This run uses the IHP SG13G2 PDK with a modified .lib file. The gates' delay, capacitance and power values were changed, so the results differ from those of the original IHP SG13G2. The other PDK files (.lef, .gds, wire RC) are unchanged.

[config.mk]
export PLATFORM = ihp-sg13g2
export DESIGN_NAME = bcd_countdown_timer
export DESIGN_NICKNAME = d
export VERILOG_FILES = /design/src/rtl/bcd_countdown_timer.sv
export SDC_FILE = /design/constraint.sdc
export NUM_CORES = 1
export LEC_CHECK = 0
export ABC_AREA = 0
export ABC_CLOCK_PERIOD_IN_PS = 1600
export BUFFER_PORTS_ARGS = -buffer_cell sg13g2_buf_2
export CAP_MARGIN = 10
export CORE_UTILIZATION = 56
export CTS_CLUSTER_SIZE = 4
export DETAILED_ROUTE_END_ITERATION = 8
export LIB_FILES = /design/modified/sg13g2_stdcell_typ_1p20V_25C.lib
export PLACE_DENSITY = 0.82
export SLEW_MARGIN = 20
export SYNTH_ARGS = -nofsm -noshare
export SYNTH_HDL_FRONTEND = slang
export SYNTH_SLANG_ARGS = --single-unit
[constraint.sdc]
create_clock -name clk -period 1.6 [get_ports clk]
set_input_delay 0.32 -clock clk [delete_from_list [all_inputs] [get_ports clk]]
set_output_delay 0.32 -clock clk [all_outputs]
set_load 0.01 [all_outputs]
[src/rtl/bcd_countdown_timer.sv]
`default_nettype none
// ============================================================================
// Module      : bcd_countdown_timer
// Description : Packed-BCD hh:mm:ss countdown timer. It is loaded with a
//               duration of up to 23:59:59 and decrements by one second on
//               each tick strobe. Expiry is flagged by a one-cycle done pulse.
//               Optional macro TIMER_AUTORELOAD_EN reloads the last valid
//               load value on expiry instead of entering EXPIRED.
// Revision    : 1.0 - initial release
// ============================================================================
module bcd_countdown_timer (
  input  logic       clk,
  input  logic       reset,
  input  logic       tick,
  input  logic       load,
  input  logic [7:0] load_hh,
  input  logic [7:0] load_mm,
  input  logic [7:0] load_ss,
  input  logic       start,
  input  logic       stop,
  output logic [7:0] hh,
  output logic [7:0] mm,
  output logic [7:0] ss,
  output logic       running,
  output logic       expired,
  output logic       done,
  output logic       err
);

  localparam logic [1:0] S_IDLE    = 2'd0;
  localparam logic [1:0] S_RUN     = 2'd1;
  localparam logic [1:0] S_EXPIRED = 2'd2;

  logic [1:0] r_state;
  logic [7:0] r_hh;
  logic [7:0] r_mm;
  logic [7:0] r_ss;
  logic       r_done;
  logic       r_err;

  logic [7:0] w_dec_hh;
  logic [7:0] w_dec_mm;
  logic [7:0] w_dec_ss;
  logic       w_ss_borrow;
  logic       w_mm_borrow;
  logic       w_dec_zero;
  logic       w_nonzero;
  logic       w_load_ok;

  // Decrement a 00-59 BCD field, wrapping 00 to 59 (borrow handled by caller)
  function automatic logic [7:0] dec_bcd60(input logic [7:0] v);
    if (v[3:0] != 4'd0)
      dec_bcd60 = {v[7:4], v[3:0] - 4'd1};
    else if (v[7:4] != 4'd0)
      dec_bcd60 = {v[7:4] - 4'd1, 4'd9};
    else
      dec_bcd60 = 8'h59;
  endfunction

  // Candidate value one second lower; hours never underflow because the
  // zero result is detected before any further tick is accepted
  always_comb begin
    w_ss_borrow = (r_ss == 8'h00);
    w_mm_borrow = w_ss_borrow && (r_mm == 8'h00);
    w_dec_ss    = dec_bcd60(r_ss);
    w_dec_mm    = w_ss_borrow ? dec_bcd60(r_mm) : r_mm;
    w_dec_hh    = r_hh;
    if (w_mm_borrow) begin
      if (r_hh[3:0] != 4'd0)
        w_dec_hh = {r_hh[7:4], r_hh[3:0] - 4'd1};
      else
        w_dec_hh = {r_hh[7:4] - 4'd1, 4'd9};
    end
    w_dec_zero = ({w_dec_hh, w_dec_mm, w_dec_ss} == 24'h000000);
    w_nonzero  = ({r_hh, r_mm, r_ss} != 24'h000000);
  end

  // Load is accepted only when every field is legal packed BCD in range
  always_comb begin
    w_load_ok = (load_hh[3:0] <= 4'd9) && (load_hh <= 8'h23) &&
                (load_mm[3:0] <= 4'd9) && (load_mm[7:4] <= 4'd5) &&
                (load_ss[3:0] <= 4'd9) && (load_ss[7:4] <= 4'd5);
  end

`ifdef TIMER_AUTORELOAD_EN
  logic [7:0] r_pre_hh;
  logic [7:0] r_pre_mm;
  logic [7:0] r_pre_ss;

  // Preset keeps the most recent valid load for reload on expiry
  always_ff @(posedge clk) begin
    if (reset) begin
      r_pre_hh <= 8'h00;
      r_pre_mm <= 8'h00;
      r_pre_ss <= 8'h00;
    end else if (load && w_load_ok) begin
      r_pre_hh <= load_hh;
      r_pre_mm <= load_mm;
      r_pre_ss <= load_ss;
    end
  end
`endif

  // Control: one input acts per cycle, reset > load > stop > start > tick
  always_ff @(posedge clk) begin
    if (reset) begin
      r_state <= S_IDLE;
      r_hh    <= 8'h00;
      r_mm    <= 8'h00;
      r_ss    <= 8'h00;
      r_done  <= 1'b0;
      r_err   <= 1'b0;
    end else begin
      r_done <= 1'b0;
      r_err  <= 1'b0;
      if (load) begin
        if (w_load_ok) begin
          r_hh    <= load_hh;
          r_mm    <= load_mm;
          r_ss    <= load_ss;
          r_state <= S_IDLE;
        end else begin
          r_err <= 1'b1;
        end
      end else if (stop) begin
        if (r_state == S_RUN)
          r_state <= S_IDLE;
      end else if (start) begin
        if ((r_state == S_IDLE) && w_nonzero)
          r_state <= S_RUN;
      end else if (tick && (r_state == S_RUN)) begin
        if (w_dec_zero) begin
          r_done <= 1'b1;
`ifdef TIMER_AUTORELOAD_EN
          r_hh <= r_pre_hh;
          r_mm <= r_pre_mm;
          r_ss <= r_pre_ss;
`else
          r_hh    <= 8'h00;
          r_mm    <= 8'h00;
          r_ss    <= 8'h00;
          r_state <= S_EXPIRED;
`endif
        end else begin
          r_hh <= w_dec_hh;
          r_mm <= w_dec_mm;
          r_ss <= w_dec_ss;
        end
      end
    end
  end

  assign hh      = r_hh;
  assign mm      = r_mm;
  assign ss      = r_ss;
  assign running = (r_state == S_RUN);
  assign expired = (r_state == S_EXPIRED);
  assign done    = r_done;
  assign err     = r_err;

endmodule
`default_nettype wire
[ihp-sg13g2_excerpts/config.mk]
# Some lines of ihp-sg13g2/config.mk
# A value set with ?= is a default, which the design's own settings replace.
export DONT_USE_CELLS += \
sg13g2_lgcp_1 \
sg13g2_sighold \
sg13g2_slgcp_1 \
sg13g2_dfrbp_2
export CORE_MARGIN ?= 17.5
export PLACE_DENSITY ?= 0.65
export MIN_ROUTING_LAYER    ?= Metal2
export MAX_ROUTING_LAYER    ?= Metal5
[ihp-sg13g2_excerpts/tech.lef]
# Some lines of ihp-sg13g2/lef/sg13g2_tech.lef
LAYER Metal2
  TYPE ROUTING ;
  DIRECTION VERTICAL ;
  PITCH 0.48 ;
  WIDTH 0.20 ;
END Metal2
LAYER Metal3
  TYPE ROUTING ;
  DIRECTION HORIZONTAL ;
  PITCH 0.42 ;
  WIDTH 0.20 ;
END Metal3
LAYER Metal4
  TYPE ROUTING ;
  DIRECTION VERTICAL ;
  PITCH 0.48 ;
  WIDTH 0.20 ;
END Metal4
LAYER Metal5
  TYPE ROUTING ;
  DIRECTION HORIZONTAL ;
  PITCH 0.42 ;
  WIDTH 0.20 ;
END Metal5
# Some lines of ihp-sg13g2/lef/sg13g2_stdcell.lef
SITE CoreSite
  CLASS CORE ;
  SIZE 0.48 BY 3.78 ;
END CoreSite
[ihp-sg13g2_excerpts/setRC.tcl]
# Some lines of ihp-sg13g2/setRC.tcl
# kohm/um and pF/um, for estimates until the routed wires are extracted.
set_layer_rc -layer Metal2 -resistance 2.53519E-03 -capacitance 1.69121E-04
set_layer_rc -layer Metal3 -resistance 1.54329E-03 -capacitance 1.82832E-04
set_layer_rc -layer Metal4 -resistance 6.31424E-04 -capacitance 1.66454E-04
set_layer_rc -layer Metal5 -resistance 6.84051E-04 -capacitance 8.57431E-05
set_wire_rc -signal -resistance 2.07259E-03 -capacitance 1.73072E-04
set_wire_rc -clock -resistance 2.48603E-03 -capacitance 1.44812E-04
[ihp-sg13g2_excerpts/modified/cells.lib]
/* Modified .lib (not the original IHP SG13G2 values) */
/* Excerpt of the modified library that the flow read. Cells: for some kinds of gate, the type with
   the most instances after synthesis of run 1. Some cells of the worst setup path after synthesis
   of run 1 are included. Delay tables are given for some arcs of that path, cut to the rows and
   columns near its slews and loads. Further tables are examples, with their first few index points
   only. Other cells, attributes and tables are omitted. */
/* /design/modified/sg13g2_stdcell_typ_1p20V_25C.lib (modified) */
library (sg13g2_stdcell_typ_1p20V_25C) {
  delay_model : table_lookup;
  capacitive_load_unit (1,pf);
  leakage_power_unit : "1pW";
  time_unit : "1ns";
  voltage_unit : "1V";
  nom_voltage : 1.2;
  power_lut_template (POWER_7x7ds1) {
    variable_1 : input_transition_time;
    variable_2 : total_output_net_capacitance;
  }
  lu_table_template (TIMING_DELAY_7x7ds1) {
    variable_1 : input_net_transition;
    variable_2 : total_output_net_capacitance;
  }
  power_lut_template (passive_POWER_7x1ds1) {
    variable_1 : input_transition_time;
  }
  cell (sg13g2_a221oi_1) {
    area : 14.5152;
    cell_leakage_power : 206.791;
    pin (Y) {
      direction : "output";
      function : "!((A1*A2)+(B1*B2)+C1)";
      timing () {
        related_pin : "A1";
        timing_sense : negative_unate;
        timing_type : combinational;
        cell_rise (TIMING_DELAY_7x7ds1) {
          index_1 ("0.0186, 0.0966, 0.174");
          index_2 ("0.001, 0.0234, 0.039");
          values ( \
            "0.0832962, 0.239733, 0.347038", \
            "0.105407, 0.263484, 0.371056", \
            "0.120753, 0.281387, 0.389188" \
          );
        }
      }
    }
    pin (A1) {
      direction : "input";
      capacitance : 0.00347086;
    }
    pin (A2) {
      direction : "input";
      capacitance : 0.00351289;
    }
    pin (B1) {
      direction : "input";
      capacitance : 0.0034217;
    }
    pin (B2) {
      direction : "input";
      capacitance : 0.00353409;
    }
    pin (C1) {
      direction : "input";
      capacitance : 0.0033414;
    }
  }
  cell (sg13g2_and3_1) {
    area : 12.7008;
    pin (X) {
      direction : "output";
      function : "(A*B*C)";
      timing () {
        related_pin : "C";
        timing_sense : positive_unate;
        timing_type : combinational;
        cell_rise (TIMING_DELAY_7x7ds1) {
          index_1 ("0.0186, 0.0966");
          index_2 ("0.001, 0.0234");
          values ( \
            "0.112233, 0.194373", \
            "0.14388, 0.226732" \
          );
        }
      }
    }
    pin (A) {
      direction : "input";
      capacitance : 0.00316965;
    }
    pin (B) {
      direction : "input";
      capacitance : 0.00314301;
    }
    pin (C) {
      direction : "input";
      capacitance : 0.0031531;
    }
  }
  cell (sg13g2_and4_1) {
    area : 14.5152;
    cell_leakage_power : 291.665;
    pin (X) {
      direction : "output";
      function : "(A*B*C*D)";
      timing () {
        related_pin : "D";
        timing_sense : positive_unate;
        timing_type : combinational;
        cell_rise (TIMING_DELAY_7x7ds1) {
          index_1 ("0.174, 0.3294");
          index_2 ("0.001, 0.0234");
          values ( \
            "0.20508, 0.29694", \
            "0.239481, 0.334295" \
          );
        }
      }
    }
    pin (A) {
      direction : "input";
      capacitance : 0.00296221;
    }
    pin (B) {
      direction : "input";
      capacitance : 0.00311974;
    }
    pin (C) {
      direction : "input";
      capacitance : 0.00311399;
    }
    pin (D) {
      direction : "input";
      capacitance : 0.00312394;
    }
  }
  cell (sg13g2_buf_1) {
    area : 7.2576;
    cell_leakage_power : 158.856;
    pin (X) {
      direction : "output";
      function : "A";
      timing () {
        related_pin : "A";
        timing_sense : positive_unate;
        timing_type : combinational;
        cell_rise (TIMING_DELAY_7x7ds1) {
          index_1 ("0.0186, 0.0966");
          index_2 ("0.001, 0.0234, 0.039");
          values ( \
            "0.0347906, 0.0807205, 0.111224", \
            "0.058082, 0.10446, 0.135012" \
          );
        }
      }
    }
    pin (A) {
      direction : "input";
      capacitance : 0.00264817;
    }
  }
  cell (sg13g2_dfrbpq_1) {
    area : 48.9888;
    cell_leakage_power : 837.246;
    pin (Q) {
      direction : "output";
      function : "IQ";
      timing () {
        related_pin : "CLK";
        timing_sense : non_unate;
        timing_type : rising_edge;
        cell_rise (TIMING_DELAY_7x7ds1) {
          index_1 ("0.0186, 0.0966, 0.174");
          index_2 ("0.001, 0.0234, 0.039");
          values ( \
            "0.135991, 0.192754, 0.230439", \
            "0.168678, 0.225941, 0.263727", \
            "0.19101, 0.248168, 0.285944" \
          );
        }
      }
    }
    pin (CLK) {
      direction : "input";
      capacitance : 0.00404373;
      internal_power () {
        rise_power (passive_POWER_7x1ds1) {
          index_1 ("0.0186, 0.0966, 0.174");
          values ( \
            "0.0148027, 0.0142851, 0.0143204" \
          );
        }
      }
    }
    pin (D) {
      direction : "input";
      capacitance : 0.00207265;
    }
    pin (RESET_B) {
      direction : "input";
      capacitance : 0.00742652;
    }
    ff (IQ,IQN) {
      clear : "RESET_B'";
      clocked_on : "CLK";
      next_state : "D";
    }
  }
  cell (sg13g2_inv_1) {
    area : 5.4432;
    cell_leakage_power : 97.0249;
    pin (Y) {
      direction : "output";
      function : "!(A)";
      timing () {
        related_pin : "A";
        timing_sense : negative_unate;
        timing_type : combinational;
        cell_rise (TIMING_DELAY_7x7ds1) {
          index_1 ("0.0186, 0.0966, 0.174");
          index_2 ("0.001, 0.0234");
          values ( \
            "0.01748, 0.0721624", \
            "0.0338584, 0.108272", \
            "0.0420404, 0.136876" \
          );
        }
      }
    }
    pin (A) {
      direction : "input";
      capacitance : 0.00346961;
    }
  }
  cell (sg13g2_nand2_1) {
    area : 7.2576;
    cell_leakage_power : 173.053;
    pin (Y) {
      direction : "output";
      function : "!(A*B)";
      timing () {
        related_pin : "A";
        timing_sense : negative_unate;
        timing_type : combinational;
        cell_rise (TIMING_DELAY_7x7ds1) {
          index_1 ("0.0186, 0.0966, 0.174");
          index_2 ("0.001, 0.0234");
          values ( \
            "0.0149939, 0.0573278", \
            "0.0288457, 0.0854786", \
            "0.0357583, 0.107783" \
          );
        }
      }
      internal_power () {
        related_pin : "B";
        rise_power (POWER_7x7ds1) {
          index_1 ("0.0186, 0.0966, 0.174");
          index_2 ("0.001, 0.0234");
          values ( \
            "0.00163043, 0.00175375", \
            "0.00150292, 0.00163996", \
            "0.00160016, 0.00158842" \
          );
        }
      }
    }
    pin (A) {
      direction : "input";
      capacitance : 0.00401144;
    }
    pin (B) {
      direction : "input";
      capacitance : 0.00413959;
    }
  }
  cell (sg13g2_nor3_1) {
    area : 9.072;
    cell_leakage_power : 104.593;
    pin (Y) {
      direction : "output";
      function : "!(A+B+C)";
    }
    pin (A) {
      direction : "input";
      capacitance : 0.0036734;
    }
    pin (B) {
      direction : "input";
      capacitance : 0.00368716;
    }
    pin (C) {
      direction : "input";
      capacitance : 0.00353649;
    }
  }
  cell (sg13g2_nor4_1) {
    area : 10.8864;
    pin (Y) {
      direction : "output";
      function : "!(A+B+C+D)";
      timing () {
        related_pin : "A";
        timing_sense : negative_unate;
        timing_type : combinational;
        cell_rise (TIMING_DELAY_7x7ds1) {
          index_1 ("0.0186, 0.0966");
          index_2 ("0.001, 0.0234");
          values ( \
            "0.13325, 0.439992", \
            "0.162335, 0.469974" \
          );
        }
      }
    }
    pin (A) {
      direction : "input";
      capacitance : 0.00364383;
    }
    pin (B) {
      direction : "input";
      capacitance : 0.00366366;
    }
    pin (C) {
      direction : "input";
      capacitance : 0.00362624;
    }
    pin (D) {
      direction : "input";
      capacitance : 0.00345576;
    }
  }
  cell (sg13g2_o21ai_1) {
    area : 9.072;
    cell_leakage_power : 155.767;
    pin (Y) {
      direction : "output";
      function : "!((A1+A2)*B1)";
      timing () {
        related_pin : "A2";
        timing_sense : negative_unate;
        timing_type : combinational;
        cell_rise (TIMING_DELAY_7x7ds1) {
          index_1 ("0.0186, 0.0966, 0.174");
          index_2 ("0.001, 0.0234, 0.039");
          values ( \
            "0.0602383, 0.222855, 0.333448", \
            "0.0905343, 0.259552, 0.370507", \
            "0.111798, 0.295399, 0.406806" \
          );
        }
        cell_fall (TIMING_DELAY_7x7ds1) {
          index_1 ("0.0966, 0.174");
          index_2 ("0.001, 0.0234, 0.039");
          values ( \
            "0.0644426, 0.173803, 0.24077", \
            "0.0775294, 0.203582, 0.273722" \
          );
        }
      }
      internal_power () {
        related_pin : "B1";
        rise_power (POWER_7x7ds1) {
          index_1 ("0.0186, 0.0966");
          index_2 ("0.001, 0.0234, 0.039");
          values ( \
            "0.00210589, 0.0027445, 0.00273502", \
            "0.00191518, 0.002451, 0.00249946" \
          );
        }
      }
    }
    pin (A1) {
      direction : "input";
      capacitance : 0.00340527;
    }
    pin (A2) {
      direction : "input";
      capacitance : 0.00337401;
    }
    pin (B1) {
      direction : "input";
      capacitance : 0.00324173;
    }
  }
  cell (sg13g2_or4_1) {
    area : 14.5152;
    cell_leakage_power : 237.048;
    pin (X) {
      direction : "output";
      function : "(A+B+C+D)";
      timing () {
        related_pin : "A";
        timing_sense : positive_unate;
        timing_type : combinational;
        cell_rise (TIMING_DELAY_7x7ds1) {
          index_1 ("0.0186, 0.0966, 0.174");
          index_2 ("0.001, 0.0234");
          values ( \
            "0.047285, 0.0960337", \
            "0.077441, 0.126083", \
            "0.0982793, 0.147785" \
          );
        }
      }
    }
    pin (A) {
      direction : "input";
      capacitance : 0.00328657;
    }
    pin (B) {
      direction : "input";
      capacitance : 0.00317138;
    }
    pin (C) {
      direction : "input";
      capacitance : 0.00312978;
    }
    pin (D) {
      direction : "input";
      capacitance : 0.00302551;
    }
  }
  cell (sg13g2_tiehi) {
    area : 7.2576;
    cell_leakage_power : 119.036;
    pin (L_HI) {
      direction : "output";
      function : "1";
    }
  }
  cell (sg13g2_xnor2_1) {
    area : 14.5152;
    cell_leakage_power : 313.575;
    pin (Y) {
      direction : "output";
      function : "!(A^B)";
      timing () {
        related_pin : "A";
        timing_sense : non_unate;
        timing_type : combinational;
        cell_rise (TIMING_DELAY_7x7ds1) {
          index_1 ("0.0186, 0.0966, 0.174");
          index_2 ("0.001, 0.0234");
          values ( \
            "0.0456927, 0.156589", \
            "0.0688278, 0.18361", \
            "0.0831996, 0.206948" \
          );
        }
      }
    }
    pin (A) {
      direction : "input";
      capacitance : 0.00556557;
    }
    pin (B) {
      direction : "input";
      capacitance : 0.00503743;
    }
  }
}
# results with the modified .lib
### Word level (Yosys, flattened, before mapping)

Index checks and enable logic that the tools add are counted.

| word-level totals | value |
|---|---|
| register bits | 28 |
| bits in latches | 0 |
| bits in writable memories | 0 |
| ROM bits | 0 |
| bits of input ports | 30 |
| logic and storage cells | 87 |
| memories | 0 |

| cells by class | value |
|---|---|
| $add $sub $neg | 6 |
| multipliers | 0 |
| div/mod/pow operators | 0 |
| $lt $le $gt $ge | 6 |
| eq/ne operators | 7 |
| shift operators | 0 |
| muxes and demuxes | 35 |
| bitwise gates (word level) | 2 |
| reduce and logical (&&, ||, !) cells | 25 |

Operator list:

| kind | number |
|---|---|
| two-way mux 8 bit | 25 |
| nonzero test 4 bit | 7 |
| zero test 24 bit | 1 |
| nonzero test 24 bit | 1 |
| subtractor 4 x 1 -> 4 bit, second input constant | 6 |
| zero test 8 bit | 2 |
| two-way mux 2 bit | 8 |
| less-or-equal comparator 4 bit, second input constant | 3 |
| less-or-equal comparator 4 x 3 -> 1 bit, second input constant | 2 |
| less-or-equal comparator 8 x 6 -> 1 bit, second input constant | 1 |
| logical AND 1 bit | 8 |
| AND reduction 5 bit | 1 |
| OR reduction 5 bit | 1 |
| != test 2 bit, second input constant | 2 |
| != test 4 x 2 -> 1 bit, second input constant | 1 |
| AND reduction 4 bit | 1 |
| != test 3 x 2 -> 1 bit, second input constant | 1 |
| == test 2 x 1 -> 1 bit, second input constant | 1 |
| == test 2 bit, second input constant | 1 |
| zero test 2 bit | 1 |
| two-way mux 1 bit | 2 |
| != test 2 x 1 -> 1 bit, second input constant | 1 |
| inverter 1 bit | 2 |
| nonzero test 2 bit | 1 |
| OR reduction 2 bit | 1 |

### Longest topological paths before layout

Gate-level depths: netlist of run 1.

| depth | value |
|---|---|
| word-level depth | 10 |
| mapped depth | 7 |
| gate-level depth less buffers | 5 |

### Worst setup path before layout of run 1

No wires, ideal clock.

| timing | value |
|---|---|
| kind | input-to-reg |
| start | input load_hh[6] |
| end | register r_ss[5], in the netlist ss[5] |
| setup time | 0.113 ns |
| arrival | 1.225 ns |
| required time | 1.487 ns |
| slack | 0.262 ns |
| cell stages on the path | 7 |
| cell sequence | nor4_1 -> and4_1 -> and3_1 -> buf_1 -> buf_1 -> o21ai_1 -> o21ai_1 |

| on the way | value |
|---|---|
| word-level cells in the longest chain between the ends | 8 |

RTL lines:

| what | line | source |
|---|---|---|
| start, declared | 16 | `input logic [7:0] load_hh,` |
| less-or-equal comparator 8 x 6 -> 1 bit | 80 | `w_load_ok = (load_hh[3:0] <= 4'd9) && (load_hh <= 8'h23) &&` |
| logical AND 1 bit (2 in a row) | 80 |  |
| logical AND 1 bit (2 in a row) | 81 | `(load_mm[3:0] <= 4'd9) && (load_mm[7:4] <= 4'd5) &&` |
| logical AND 1 bit | 82 | `(load_ss[3:0] <= 4'd9) && (load_ss[7:4] <= 4'd5);` |
| != test 2 x 1 -> 1 bit (no source line) | -- |  |
| AND reduction 4 bit (no source line) | -- |  |
| end signal, assigned | 120 | `r_ss <= load_ss;` |
| end signal, assigned | 147 | `r_ss <= w_dec_ss;` |
| end, declared | 37 | `logic [7:0] r_ss;` |

Every way passes these cells.
A chain may end at the register's enable or synchronous reset.

### Final worst setup path of run 1

| timing | value |
|---|---|
| start | input load_hh[6] |
| end | register r_hh[0], in the netlist hh[0] |

| on the way | value |
|---|---|
| word-level cells in the longest chain between the ends | 8 |

RTL lines:

| what | line | source |
|---|---|---|
| less-or-equal comparator 8 x 6 -> 1 bit | 80 |  |
| logical AND 1 bit (2 in a row) | 80 |  |
| logical AND 1 bit (2 in a row) | 81 |  |
| logical AND 1 bit | 82 |  |
| != test 2 x 1 -> 1 bit (no source line) | -- |  |
| AND reduction 4 bit (no source line) | -- |  |
| end signal, assigned | 118 | `r_hh <= load_hh;` |
| end signal, assigned | 145 | `r_hh <= w_dec_hh;` |
| end, declared | 35 | `logic [7:0] r_hh;` |

Every way passes these cells.

### Cells and area after synthesis of run 1, for the excerpt's cell types

Cells by type:

| cell | number | total area (um^2) |
|---|---|---|
| o21ai_1 | 43 | 390.1 |
| nand2_1 | 31 | 225.0 |
| dfrbpq_1 | 28 | 1371.7 |
| buf_1 | 22 | 159.7 |
| nor3_1 | 14 | 127.0 |
| inv_1 | 14 | 76.2 |
| a221oi_1 | 13 | 188.7 |
| nor4_1 | 12 | 130.6 |
| and4_1 | 7 | 101.6 |
| or4_1 | 6 | 87.1 |
| and3_1 | 6 | 76.2 |
| xnor2_1 | 3 | 43.5 |
| tiehi | 1 | 7.3 |
| other types (15) | 104 | 1035.8 |
| all cells | 304 | 4020.5 |

### Worst setup path after synthesis of run 1, arc by arc

No wires, ideal clock.

| start of the path | value |
|---|---|
| kind | input-to-reg |
| arrival at the input port | 0.3200 ns |

Arc by arc:

| cell | timing arc | edges | input slew (ns) | load capacitance (pF) | arc delay (ns) | output arrival (ns) |
|---|---|---|---|---|---|---|
| nor4_1 | A->Y | fall->rise | 0.0000 | 0.0064 | 0.2000 | 0.5200 |
| and4_1 | D->X | rise->rise | 0.1924 | 0.0075 | 0.2360 | 0.7560 |
| and3_1 | C->X | rise->rise | 0.0627 | 0.0027 | 0.1363 | 0.8923 |
| buf_1 | A->X | rise->rise | 0.0343 | 0.0125 | 0.0631 | 0.9554 |
| buf_1 | A->X | rise->rise | 0.0425 | 0.0356 | 0.1119 | 1.0673 |
| o21ai_1 | A2->Y | rise->fall | 0.1071 | 0.0032 | 0.0771 | 1.1444 |
| o21ai_1 | A2->Y | fall->rise | 0.0508 | 0.0021 | 0.0806 | 1.2250 |

| end of the path | value |
|---|---|
| arrival | 1.2250 ns |
| required time | 1.4869 ns |
| slack | 0.2619 ns |

# results with the modified .lib
==> flow_summary.yaml, run 1 <==
place:
  gp_congestion: 0.5253
  numPortBuffers: 57
  placedCellCount: 409
  dp_hpwl_um: 8271
power:
  p_leak_nw: 274.3
  ir_drop_v: 0.004364
  p_clk_frac: 0.175
  pwr-share-seq: 0.723
  p_int_mw: 1.461
  power_switching_mw: 0.3105
  powerDensity_nw_per_um2: 357.1
  p_sw_frac: 0.1753
  p_comb_frac: 0.103
  power_mw: 1.772
final_layout:
  final_core_util: 0.7101
  nets: 446
  final_common_cell: "buf_2"
  layout_common_cells: "buf_2, o21ai_1, buf_1, nand2_1"
  drive_above_1_share: 0.1594
  antennaDiodeCount: 0
  layout.cells.non_filler: 414
  syn_to_final_growth_pct: 23.38
timing:
  fin_setup_tns_ns: 0
  finalMaxSlewViolations: 0
  rsz0062_at_grt: "false"
  min_period_over_period: 0.8969
  worst_pin_slew_ns: 0.3665
  hold_viol: 0
  setup_viol: 0
  fin_crit_ns: 1.435
  relSlewSlack: 0.8538
  fin_worst_skew_ns: 0.005089
  fmax_ghz: 0.6969
  drv_fanout: 0
synth:
  syn_avg_cell_area_um2: 13.23
  yosysWarnings: 1
  yosysUniqueCellTypes: 28
  syn_inst: 304
  synth_seq_cells: 28
  yosysSeqAreaShare: 0.3412
  synth_ff_type: "dfrbpq_1"
  syn_area_um2: 4021
worst_setup_path:
  cp.arrival_ns: 1.48
  crit_path_end: "hh[0]$_SDFFE_PP0P_"
  startpoint: "load_hh[6]"
  startpoint_type: "input pin"
  rr_endpoint: "hh[7]$_SDFFE_PP0P_"
  r2r_start: "mm[7]$_SDFFE_PP0P_"
  crit_type: "in2reg"
  end_kind: "flip-flop"
  r2r.worst_path.cells: 5
  cp_max_fo: 8
  cp.required_ns: 1.65
  r2r_setup_slack_ns: 0.28
grt:
  grt_usage: 0.1014
  antenna_found_initial: 0
  grt_max_degree: 9
  grt.overflow.total: 0
  grt_first_pass_wirelength_um: 16620
  grt_pass1_vias: 2655
worst_hold_path:
  hold_path_class: "reg2reg"
  min_from: "r_state[1]$_SDFFE_PP0P_"
detailed_routing:
  antenna_left: 0
  top_layer: "Metal5"
  drtIter0Drc: 248
  via_per_inst: 6.572
  routed_wirelength_um: 10340
  wl_metal2_um: 5168
  dr.pass1.iters: 4
  wire_per_inst_um: 24.96
  dr_wl_metal4_um: 580
  vias: 2721
  wl_metal3_um: 4570
  drc_errors: 0
floorplan:
  die_y_um: 119.7
  core_area_um2: 6985
  initial_utilization: 0.5756
  taps: 0
  row_count: 22
  design.die.area_um2: 14340
  ios: 58
  die_w_um: 119.7
clocking:
  cts_setup_buffers: 0
  clk_path_buf_depth: 2
  root_buffer: "buf_4"
  cts_made_buffers: 5
  cts_tree: "done"
  cts_resized: 0
  hold_buffers: 0
  cts.sinks: 28
  path_clk_slew_ns: 0.04
  clkLatencyLatePin_ns: 0.15
  ctsHtreeMaxLevel: 2
run_status:
  status: "finished clean"
job:
  cap_violations: 0
layer usage:
| layer | GRT usage | up-vias |
|---|---|---|
| Metal2 | 0.2585 | 1234 |
| Metal4 | 0.001002 | 4 |
| Metal3 | 0.1583 | 130 |
| Metal1 | - | 1353 |
| Metal5 | 0 | - |
final cells by class:
cell class,count,area (um2)
Multi-Input combinational cell,239,2406
Fill cell,361,2025
Sequential cell,28,1372
Timing Repair Buffer,100,831.0
Tie cell,28,203.2
Inverter,14,76.20
Clock buffer,5,72.58
state kept, by name (all words and copies together) (netlist names):
| signal | flops |
|---|---|
| done | 1 |
| err | 1 |
| hh | 8 |
| mm | 8 |
| r_state | 2 |
| ss | 8 |
through the flow:
| step | area (um2) | hold slack (ns) | setup WS [ns] |
|---|---|---|---|
| global placement | 4888 | 0.2668 | 0.1119 |
| floorplan | 4217 | 0.2512 | 0.2619 |
| CTS | 4961 | 0.2827 | 0.1836 |
| global route | 4961 | 0.3032 | 0.1236 |
| finish | 4961 | 0.2766 | 0.1650 |
| detailed placement | 4888 | 0.2727 | 0.03268 |
cell usage after synthesis, types with 7 or more instances:
cell type	n	area share
o21ai_1	43	0.097
nand2_1	31	0.056
dfrbpq_1	28	0.34
buf_1	22	0.040
nand4_1	18	0.049
nand3_1	16	0.036
inv_1	14	0.019
nor3_1	14	0.032
a21oi_1	13	0.029
a221oi_1	13	0.047
nor2_1	12	0.022
nor4_1	12	0.032
a21o_1	11	0.035
nor2b_1	8	0.018
and4_1	7	0.025
power groups by stage:
stage               registers (mW)  clock network (mW)  logic, mW
floorplan                     1.30                   0      0.110
global placement              1.30                   0      0.175
detailed placement            1.30                   0      0.177
CTS                           1.28               0.316      0.177
global route                  1.28               0.347      0.197
finish                        1.28               0.310      0.182
logic make-up (layout without fill, tap and decap cells):
| logic type | after synthesis | in the layout | synth area share |
|---|---|---|---|
| xor gates and xnor gates | 3 | 3 | 0.01083 |
| and+or+nand+nor | 151 | 151 | 0.3660 |
| buffers and inverters | 36 | 119 | 0.05867 |
| AOI/OAI and AO/OA | 85 | 85 | 0.2215 |
| DFF | 28 | 28 | 0.3412 |
| other | 1 | 28 | 0.001805 |
critical path, cell delays in order:
cell and delay (ns):
buf_2 0.04, nor4_1 0.26, and4_1 0.27, and3_1 0.24, buf_1 0.16, o21ai_1 0.10, a21o_1 0.09
worst min path at each step:
stage / cells past startpoint / endpoint / slack, ns
3_3_place_gp: 2 / r_state[1]$_SDFFE_PP0P_ / 0.27
6_report: 2 / r_state[1]$_SDFFE_PP0P_ / 0.28
2_1_floorplan: 2 / r_state[1]$_SDFFE_PP0P_ / 0.25
3_5_place_dp: 2 / r_state[1]$_SDFFE_PP0P_ / 0.27
5_1_grt: 2 / r_state[1]$_SDFFE_PP0P_ / 0.30
4_1_cts: 2 / r_state[1]$_SDFFE_PP0P_ / 0.28
(Power assumes the default switching activity.)
==> run 2: changes to the inputs <==
Settings changed: CORE_UTILIZATION 56 to 50, PLACE_DENSITY 0.82 to 0.75.
# results with the modified .lib
==> run 2 against run 1 <==
Compared with the run above: combinational power is essentially flat; maximum frequency shrank 2.6%; routed wire length grew 1.9%; critical endpoint is now ss[4]$_SDFFE_PP0P_.
==> flow_summary.yaml, run 2 (same netlist as run 1, synthesis figures left out) <==
final_layout:
  final_common_cell: "buf_2"
  final_core_util: 0.6454
  layout_common_cells: "buf_2, o21ai_1, buf_1, nand2_1"
  antennaDiodeCount: 0
  drive_above_1_share: 0.1699
  fillers: 444
  syn_to_final_growth_pct: 24.59
  design_area_um2: 5010
  nets: 450
grt:
  grt_max_degree: 9
  grt_pass1_vias: 2614
  antenna_found_initial: 0
  grt_usage: 0.09516
  grt.overflow.total: 0
  grt_first_pass_wirelength_um: 16870
timing:
  setup_viol: 0
  worst_pin_slew_ns: 0.3461
  fin_worst_skew_ns: 0.003513
  rsz0062_at_grt: "false"
  fin_crit_ns: 1.474
  fin_setup_tns_ns: 0
  fmax_ghz: 0.6784
  whs_ns: 0.2844
  hold_viol: 0
  min_period_over_period: 0.9212
  relSlewSlack: 0.8620
  post-route-worst-setup-slack_ns: 0.1260
  finalMaxSlewViolations: 0
  drv_fanout: 0
clocking:
  cts_resized: 0
  ctsHtreeMaxLevel: 2
  cts_made_buffers: 5
  path_clk_slew_ns: 0.04
  cts_tree: "done"
  clkLatencyLatePin_ns: 0.14
  cts_setup_buffers: 0
  clk_path_buf_depth: 2
  hold_buffers: 0
  root_buffer: "buf_4"
  cts.sinks: 28
floorplan:
  die_y_um: 124.7
  core_area_um2: 7762
  initial_utilization: 0.5180
  taps: 0
  design.die.area_um2: 15540
  row_count: 23
  die_w_um: 124.7
  ios: 58
worst_setup_path:
  end_kind: "flip-flop"
  cp_max_fo: 8
  startpoint_type: "input pin"
  cp.arrival_ns: 1.51
  cp.required_ns: 1.63
  crit_type: "in2reg"
  startpoint: "load_hh[6]"
  r2r_setup_slack_ns: 0.31
  r2r_start: "ss[2]$_SDFFE_PP0P_"
detailed_routing:
  vias: 2693
  drtIter0Drc: 257
  antenna_left: 0
  drc_errors: 0
  dr.pass1.iters: 4
  wire_per_inst_um: 25.20
  via_per_inst: 6.443
  routed_wirelength_um: 10530
place:
  placed_area_um2: 4937
  dp_slack_ns: 0.03542
  numPortBuffers: 57
  dp_hpwl_um: 8585
  gp_congestion: 0.4897
power:
  p_leak_nw: 360.8
  powerDensity_nw_per_um2: 354.4
  ir_drop_v: 0.003067
worst_hold_path:
  hold_path_class: "reg2reg"
  min_from: "mm[7]$_SDFFE_PP0P_"
run_status:
  status: "finished clean"
job:
  cap_violations: 0
-- run 2: cell types whose count changed in the layout (fill, tap and decap cells not counted), sizes merged --
cell / before / now
buf: 105 / 109
-- run 2: critical path, stage by stage --
cell     delay, ns
buf_2         0.04
nor4_1        0.31
and4_1        0.29
and3_1        0.18
buf_1         0.14
buf_1         0.09
o21ai_1       0.09
o21ai_1       0.06
-- run 2: power breakdown --
group	switching [mW]	internal (mW)
clock	0.198	0.115
sequential	0.00432	1.28
combinational	0.112	0.0706
-- run 2: cell type report --
type	instances	area, um2	area share
tie	28	203.2	0.04056
sequential	28	1372	0.2738
timing repair buffer	104	880.0	0.1757
clock buffer	5	72.58	0.01449
multi-input combinational	239	2406	0.4803
inverter	14	76.20	0.01521
-- run 2: metrics by stage --
stage          std cells  total power [mW]
2_1_floorplan        331             1.407
3_3_place_gp         413             1.472
3_5_place_dp         413             1.474
4_1_cts              418             1.777
5_1_grt              418             1.827
6_report             418             1.775
-- run 2: per-layer routing --
layer	GRT usage	share of wire	wire length [um]	vias up
Metal2	0.2485	0.50	5275	1209
Metal4	0.0003067	0.060	627	2
Metal1	-	-	-	1357
Metal3	0.1451	0.44	4610	125
Metal5	0	0.0020	21	-
-- run 2: worst paths after layout --
check,end,depth (start not counted)
worst max-delay path,ss[4]$_SDFFE_PP0P_,8
worst min-delay path,mm[7]$_SDFFE_PP0P_,2
worst max register to register,hh[7]$_SDFFE_PP0P_,6
worst min register to register,mm[7]$_SDFFE_PP0P_,2
